`src/rtl/telemetry_sampler.sv`:
```
// Holds live telemetry channels stable for whole multi-frame windows, sampling or peak-holding each channel.
// Commit-cycle raw value visible one cycle later; no backpressure, freeze defers publication to the next unfrozen commit.
module telemetry_sampler #(
   parameter int                     NUM_SIGNALS   = 7,
   parameter int                     VALUE_WIDTH   = 9,
   parameter int                     UPDATE_FRAMES = 15,
   parameter logic [NUM_SIGNALS-1:0] PEAK_MASK     = '0,
   localparam int                    CW            = (UPDATE_FRAMES > 1) ? $clog2(UPDATE_FRAMES) : 1
) (
   input  logic                   clk,
   input  logic                   reset,
   input  logic                   frame_start,
   input  logic                   freeze,
   input  logic [VALUE_WIDTH-1:0] raw_values       [NUM_SIGNALS],
   output logic [VALUE_WIDTH-1:0] telemetry_values [NUM_SIGNALS],
   output logic                   update_pulse,
   output logic [CW-1:0]          window_pos
);

   localparam logic [CW-1:0] LAST_FRAME = CW'(UPDATE_FRAMES - 1);

   logic [CW-1:0]          frame_cnt_q, frame_cnt_d;
   logic [VALUE_WIDTH-1:0] peak_acc_q [NUM_SIGNALS];
   logic [VALUE_WIDTH-1:0] peak_acc_d [NUM_SIGNALS];
   logic [VALUE_WIDTH-1:0] tel_q      [NUM_SIGNALS];
   logic [VALUE_WIDTH-1:0] tel_d      [NUM_SIGNALS];
   logic [VALUE_WIDTH-1:0] running    [NUM_SIGNALS];
   logic                   pulse_q, pulse_d;
   logic                   commit;
   logic                   publish;

   always_comb begin
      commit      = frame_start && (frame_cnt_q == LAST_FRAME);
      publish     = commit && !freeze;
      pulse_d     = publish;
      frame_cnt_d = frame_cnt_q;
      if (frame_start) begin
         frame_cnt_d = commit ? '0 : frame_cnt_q + CW'(1);
      end
      for (int i = 0; i < NUM_SIGNALS; i++) begin
         running[i]    = (raw_values[i] > peak_acc_q[i]) ? raw_values[i] : peak_acc_q[i];
         peak_acc_d[i] = '0;
         tel_d[i]      = tel_q[i];
         if (PEAK_MASK[i]) begin
            // A frozen commit keeps accumulating so the window stretches to the next published one.
            if (publish) begin
               tel_d[i] = running[i];
            end else begin
               peak_acc_d[i] = running[i];
            end
         end else if (publish) begin
            tel_d[i] = raw_values[i];
         end
      end
   end

   always_ff @(posedge clk or negedge reset) begin
      if (!reset) begin
         frame_cnt_q <= '0;
         pulse_q     <= 1'b0;
         for (int i = 0; i < NUM_SIGNALS; i++) begin
            peak_acc_q[i] <= '0;
            tel_q[i]      <= '0;
         end
      end else begin
         frame_cnt_q <= frame_cnt_d;
         pulse_q     <= pulse_d;
         for (int i = 0; i < NUM_SIGNALS; i++) begin
            peak_acc_q[i] <= peak_acc_d[i];
            tel_q[i]      <= tel_d[i];
         end
      end
   end

   assign telemetry_values = tel_q;
   assign update_pulse     = pulse_q;
   assign window_pos       = frame_cnt_q;

endmodule

```
`config.mk`:
```
export PLATFORM = asap7
export DESIGN_NAME = telemetry_sampler
export DESIGN_NICKNAME = d
export VERILOG_FILES = /design/src/rtl/telemetry_sampler.sv
export SDC_FILE = /design/constraint.sdc
export NUM_CORES = 1
export LEC_CHECK = 0
export BUFFER_PORTS_ARGS = -buffer_cell BUFx2_ASAP7_75t_R
export CORE_ASPECT_RATIO = 1.1
export CORE_MARGIN = 1.2
export CORE_UTILIZATION = 50
export CORNER = WC
export DETAILED_ROUTE_END_ITERATION = 8
export GPL_TIMING_DRIVEN = 0
export MAX_ROUTING_LAYER = M5
export PLACE_DENSITY = 0.82
export SYNTH_ARGS = -nofsm -noshare
export SYNTH_HDL_FRONTEND = slang
export SYNTH_SLANG_ARGS = --single-unit
```
`constraint.sdc`:
```
# times in ps, capacitances in fF
create_clock -name clk -period 430 [get_ports clk]
set_input_delay 107.5 -clock clk [delete_from_list [all_inputs] [get_ports clk]]
set_output_delay 107.5 -clock clk [all_outputs]
set_load 3 [all_outputs]
```
# Word-level counts from Yosys, hierarchy flattened
# Cells that the tools add are included.
[word_totals] register_bits=68 inputBits=67 out_inout_bits=68 elab_cells=15
[op_classes] addsub=1 eq_ne=1 muxes=1 reduce_logical=3
[ops] operator="4-bit by 1-bit adder with 4-bit output (second input constant)" count=1
[ops] operator="4-bit == test (second input constant)" count=1
[ops] operator="4-bit 2-to-1 mux" count=1
[ops] operator="1-bit logical AND" count=2
[ops] operator="1-bit logical NOT" count=1

# Logic depth before layout (Yosys ltp)
# Gate-level depths: netlist of run 1.
[depth] word_depth=3 depth_mapped=6 depth_no_buf=4

# Worst setup path before layout of run 1
# OpenSTA, ideal clock, no wires.
[synth_timing] path_type="register -> register" start="reg frame_cnt_q[2], in the netlist window_pos[2]" end="reg tel_q (netlist bit telemetry_values[12])" setup_time_ps=34.3 t_arrival_ps=357.5 t_required_ps=395.7 slack_ps=38.2 stages_incl_launch_ff=7 n_path_buf=2 period_less_slack_ps=391.8 cell_sequence="DFFASRHQNx1 OR2x2 OR5x1 BUFx6f INVx3 BUFx3 OA21x2"
[synth_via] elab_chain_len=3
[synth_lines] item="start, declared" line_no="22" rtl="logic [CW-1:0] frame_cnt_q, frame_cnt_d;"
[synth_lines] item="start signal, assigned" line_no="66" rtl="frame_cnt_q <= frame_cnt_d;"
[synth_lines] item="4-bit == test" line_no="33" rtl="commit = frame_start && (frame_cnt_q == LAST_FRAME);"
[synth_lines] item="1-bit logical AND" line_no="33"
[synth_lines] item="1-bit logical AND" line_no="34" rtl="publish = commit && !freeze;"
[synth_lines] item="net publish" line_no="30" rtl="logic publish;"
[synth_lines] item="end signal, assigned by index" line_no="70" rtl="tel_q[i] <= tel_d[i];"
[synth_lines] item="end, declared" line_no="25" rtl="logic [VALUE_WIDTH-1:0] tel_q [NUM_SIGNALS];"
# The timed path passes the listed nets, and every way through them passes these cells.
# A chain may end at the register's enable or synchronous reset.

# Worst setup path in the final report of run 1
[layout_timing] start="reg frame_cnt_q[2], in the netlist window_pos[2]" end="reg tel_q (netlist bit telemetry_values[6])"
[layout_via] elab_chain_len=3
[layout_lines] item="4-bit == test" line_no="33"
[layout_lines] item="1-bit logical AND" line_no="33"
[layout_lines] item="1-bit logical AND" line_no="34"
# Every way passes these cells.

==> impl_metrics.toml, run 1 <==
[placed_design]
hpwl_um = 751
numPortBuffers = 134
dp_cells = 565
gp_congestion = 0.576

[drt]
firstDrtPassIters = 4
wl_m3_um = 403
vias = 3197
drc_errors = 0
routed_wl_um = 930
ant_nets = 0
routed-wl-m4_um = 113
vias_per_cell = 5.46
drt-m2-wl_um = 343
drt_iter0_drc = 39
wl_per_cell_um = 1.59

[sta]
whs_ps = 31.5
period_minus_slack_ps = 418
setup_viol = 0
fmax_mhz = 2390
drv_slew = 0
max_slew.worst_pin.slew_ps = 94.8
slew-limit-headroom_pct = 70.4
finClkSkew_ps = 7.40
hold_violations = 0
rsz0062_at_grt = "no"
finalCritPeriodShare_pct = 97.2

[die]
die_w_um = 11.2
die_h_um = 12.1
initial_core_util_pct = 51.6
die_area_um2 = 135
num_rows = 35
core-area_um2 = 82.7
io_pins = 135

[cells_and_area]
area_growth_pct = 41.0
drive_above_1_share_pct = 48.0
fillers = 451
fin_cells = 585
multiInputGateArea_um2 = 12.5
nets = 577
antennaDiodeCount = 0
post-route-util_pct = 72.8
layout.area.seq_um2 = 25.8

[synthesis]
seq_area_frac_synth_pct = 60.4
synth.distinct_cells = 17
synth_top_area_share_pct = 60.4
synthTopCellsByArea = "DFFASRHQNx1, AND2x2, AO21x1"
syn_inst = 292
avgSynthCellArea_um2 = 0.146
synth_seq_cells = 68
yosysTopAreaCell = "DFFASRHQNx1"
ys.warnings.count = 1
syn_area_um2 = 42.6

[pwr]
ir_drop_v = 0.00277
p_per_area_nw_per_um2 = 10300
p_total_mw = 0.618
p_leak_nw = 639

[global_route]
grt_pass1_vias = 3177
grt_max_degree = 27
grt_overflow = 0
track_usage_pct = 11.0
grt_pass1_wl_um = 1470

[clock_network]
cts_buffers = 9
cts-root-buf = "BUFx2"
insertion_delay_ps = 92
cts_tree = "built"
clk_pin_slew_ps = 49
cts.sinks = 68
h-tree-depth = 3
clk_path_buf_depth = 2

[flow_run]
cap_violations = 0

[worst_setup_path]
critPathLaunchType = "register"
critPathRequiredTime_ps = 494
path_class = "register to register"
endpoint_kind = "register"
crit_start = "window_pos[2]"
critical_path_peak_fanout = 10
cp.arrival_ps = 482
rr_startpoint = "window_pos[2]"

[status]
status = "complete, no violations"

[min_path]
hold_class = "input port to async pin"
-- final timing paths --
kind	cells past startpoint	slack [ps]	to
setup / recovery	6	12	telemetry_values[6]
hold / removal	2	32	telemetry_values[41]
setup reg to reg	6	12	telemetry_values[6]
hold reg to reg	1	90	window_pos[2]
max in group asynchronous	4	251	telemetry_values[17]
min in group clk	2	35	telemetry_values[3]
-- cell usage after synthesis --
cell and number:
AND2x2 64, AO21x2 8, OA21x2 1, OR2x2 2, OR5x1 1, AO21x1 57, BUFx3 12, AND5x1 1
OR4x1 1, DFFASRHQNx1 68, BUFx6f 1, OAI21x1 1, TIEHIx1 1, OA211x2 2, INVx3 1, OR3x1 2
INVx1 69
-- final cells by class --
type                            instances  share of cell area (%)
Tie cell                               68                    4.95
Buffer                                 13                    2.52
Sequential cell                        68                    42.9
Inverter                               70                    5.16
Timing Repair Buffer                  140                    17.7
Tap cell                               70                    3.39
Clock buffer                           16                    2.55
Multi-Input combinational cell        140                    20.8
-- through the flow --
stage               setup slack (ps)  TNS (ps)  instance area, µm²
global route                   0.567         0                60.1
global placement                4.67         0                57.4
floorplan                       38.2         0                45.6
detailed placement             -3.28     -23.0                58.0
CTS                             2.89         0                59.5
finish                          12.1         0                60.1
-- kinds of logic (layout without fill, tap and decap cells) --
logic type	after synthesis	after routing	synth area share, %
AOI/OAI and AO/OA	69	69	14.7
DFF	68	68	60.4
and+or+nand+nor	71	71	14.7
other	1	68	0.103
buffers and inverters	83	239	10.1
-- critical path, stage by stage, from the launching register on --
cell and delay (ps):
DFFASRHQNx1 117, OR2x2 49, OR5x1 80, BUFx6f 40
INVx4 28, BUFx4f 43, AO21x1 32
-- layout by cell type, fill, tap and decap left out, types with 2 or more instances in the layout --
cell type | netlist | layout
TIEHIx1 | 1 | 68
BUFx3 | 12 | 7
OA211x2 | 2 | 2
AND2x2 | 64 | 64
AO21x1 | 57 | 57
INVx1 | 69 | 69
BUFx10 | 0 | 2
BUFx2 | 0 | 150
BUFx6f | 1 | 6
OR2x2 | 2 | 2
OR3x1 | 2 | 2
DFFASRHQNx1 | 68 | 68
AO21x2 | 8 | 8
-- power by group --
group / leakage, nW / switching, mW / total, mW / internal (mW)
logic: 471 / 0.149 / 0.303 / 0.153
clock network: 24.0 / 0.0460 / 0.0906 / 0.0446
registers: 144 / 0.0176 / 0.225 / 0.207
total: 639 / 0.213 / 0.618 / 0.405
-- metal layers --
layer | track usage [%] | vias up | share of wire, %
M7 | - | - | 0
M4 | 3.71 | 71 | 12
M1 | - | 1244 | -
M6 | - | 0 | 0
M5 | 4.66 | 0 | 7.3
M3 | 15.2 | 238 | 43
M2 | 18.7 | 1644 | 37
-- sequential cells by signal (all words and copies together), names as in the netlist --
name,flops
telemetry_values,63
update_pulse,1
window_pos,4
-- repair_timing --
item,in CTS,in global routing
gates resized for setup,0,12
endpoints found under the hold margin,0,1
hold buffers,0,1
endpoints found under the setup margin,0,55
setup buffers,0,3
Note: power is estimated with default switching activity, not from simulation.
==> run 2, diff against run 1 <==
Settings changed: ABC_AREA from default to 1, CORE_UTILIZATION 50 to 52.
==> run 2 against run 1 <==
Synthesized cell count rose by 25%. Die area rose by 12%. Sequential cell count did not move. Largest power group unchanged. Combinational power rose by 22%. Critical path type is now register to output pin. Critical endpoint is now window_pos[0]. Non-clock buffer count up 1. Sequential share of layout area down 5.2 points. Final cell count is 12% higher. Global-route usage increased by 0.33 points. Core utilization decreased by 1.8 points.
==> impl_metrics.toml, run 2 <==
[status]
status = "complete, no violations"

[drt]
vias_per_cell = 5.57
drt_iter0_drc = 79
drc_errors = 0
firstDrtPassIters = 3
ant_nets = 0
wl_per_cell_um = 1.57
routed_wl_um = 1030
vias = 3658

[synthesis]
seq_area_frac_synth_pct = 50.3
syn_area_um2 = 51.3
synth_ff_type = "DFFASRHQNx1"
ys.warnings.count = 1
synth_common_cells = "INVx1, OAI21x1, DFFASRHQNx1"
avgSynthCellArea_um2 = 0.141
yosysMostFrequentCell = "INVx1"
syn_inst = 364
synth_top_area_share_pct = 50.3
synth_seq_cells = 68
synthTopCellsByArea = "DFFASRHQNx1, OAI21x1, INVx1"
synthArstFlopShare_pct = 100
synth.distinct_cells = 19
yosysTopAreaCell = "DFFASRHQNx1"

[die]
num_rows = 38
initial_core_util_pct = 53.2
die_area_um2 = 152
io_pins = 135
core-area_um2 = 96.4
die_h_um = 12.8
die_w_um = 11.9

[worst_setup_path]
crit_slowest_cell = "DFFASRHQNx1"
reg2reg_slack_ps = 39
cp.arrival_ps = 305
critical_path_peak_fanout = 4
crit_chain = "INVx2, BUFx3"
critPathLaunchType = "register"
endpoint_kind = "output pin"
path_class = "register to output pin"
cpPeakStageDelay_ps = 129
critPathRequiredTime_ps = 323

[cells_and_area]
drive_above_1_share_pct = 31.2
final_cell_mix = "BUFx2, INVx1, OAI21x1"
mostFrequentLayoutCell = "BUFx2"
nets = 644
area_growth_pct = 33.4
antennaDiodeCount = 0
largest_register_ffs = 63
post-route-util_pct = 71.0

[pwr]
ir_drop_v = 0.00407
switching_share_pct = 41.9
internal_power_mw = 0.419
p_per_area_nw_per_um2 = 10600
p_leak_nw = 681
power.share.clock_pct = 13.1
p_comb_share_pct = 51.4
power_frac_seq_pct = 35.5
p_sw_mw = 0.303

[flow_run]
cap_violations = 0

[placed_design]
hpwl_um = 849
gp_congestion = 0.569
numPortBuffers = 133

[clock_network]
h-tree-depth = 3
clk_path_buf_depth = 2
cts_buffers = 9
ctsHoldBuffers = 0
cts-resized-gates = 0
cts-root-buf = "BUFx2"
cts.sinks = 68
cts_tree = "built"
clk_pin_slew_ps = 49
cts_setup_buffers = 0
insertion_delay_ps = 95

[sta]
fmax_mhz = 2420
whs_ps = 9.00
finalCritPeriodShare_pct = 96.0
period_minus_slack_ps = 413
hold_violations = 0
rsz0062_at_grt = "no"
slew-limit-headroom_pct = 53.7
drv_slew = 0
max_slew.worst_pin.slew_ps = 148
tns_ps = 0
setup_viol = 0
finClkSkew_ps = 8.24

[global_route]
grt_overflow = 0
grt_pass1_vias = 3710
track_usage_pct = 11.4
grt_pass1_wl_um = 1690
grt_max_degree = 30

[min_path]
hold_class = "input port to async pin"
==> run 2: cell count changes in the layout (fill, tap and decap cells not counted), sizes merged, moves of 2 or more <==
cell   previous run  this run
AO21             65         0
OA21              1         3
OAI21             1       126
INV              70       135
OR2               2         0
OA211             2         0
NOR2              0         4
NAND2             0         4
AND2             64         0
==> run 2: worst paths after layout <==
check                                      from  depth (start not counted)                   end
max                               window_pos[0]                          2         window_pos[0]
min                                       reset                          1  telemetry_values[37]
max reg2reg                       window_pos[1]                          6   telemetry_values[4]
min reg2reg                telemetry_values[57]                          3  telemetry_values[57]
max in group asynchronous                 reset                          2  telemetry_values[21]
min in group clk                 raw_values[56]                          3  telemetry_values[56]
==> run 2: layout make-up <==
type	instances	area (µm²)
Fill cell	532	28.0
Sequential cell	68	25.8
Multi-Input combinational cell	141	16.6
Timing Repair Buffer	135	10.3
Inverter	135	5.96
Buffer	19	2.99
Tie cell	68	2.97
Tap cell	76	2.22
Clock buffer	15	1.56
==> run 2: kinds of logic after synthesis <==
logic type	after synthesis	synth area share (%)
AOI/OAI and AO/OA	130	29.6
DFF	68	50.3
other	1	0.0853
and+or+nand+nor	11	2.59
buffers and inverters	154	17.5
==> run 2: per-stage QoR <==
step	setup WS, ps	total power, mW	cells	instance area, µm²
after floorplan	60.0	0.524	431	54.2
after global placement	4.15	0.627	640	66.1
after detailed placement	2.71	0.636	642	66.7
after CTS	10.4	0.728	657	68.3
after global routing	1.40	0.754	657	68.4
final	17.3	0.722	657	68.4
==> run 2: power groups by stage <==
stage	registers [mW]	logic (mW)	clock network, mW
after floorplan	0.258	0.266	0
after global placement	0.260	0.367	0
after detailed placement	0.261	0.374	0
after CTS	0.257	0.375	0.0960
after global routing	0.260	0.393	0.101
final	0.257	0.371	0.0948
==> run 2: per-layer routing <==
layer,part of all wire (%),global-route usage (%),wire [µm]
M2,34,17.9,348
M3,48,16.5,492
M4,11,3.96,114
M5,7.1,4.87,73
M6,0,-,0
M7,0,-,0
==> run 2: critical path: cells and delay by family, from the launching register on <==
kind	cells	cell delay, ps
flops	1	129
buf+inv	2	81
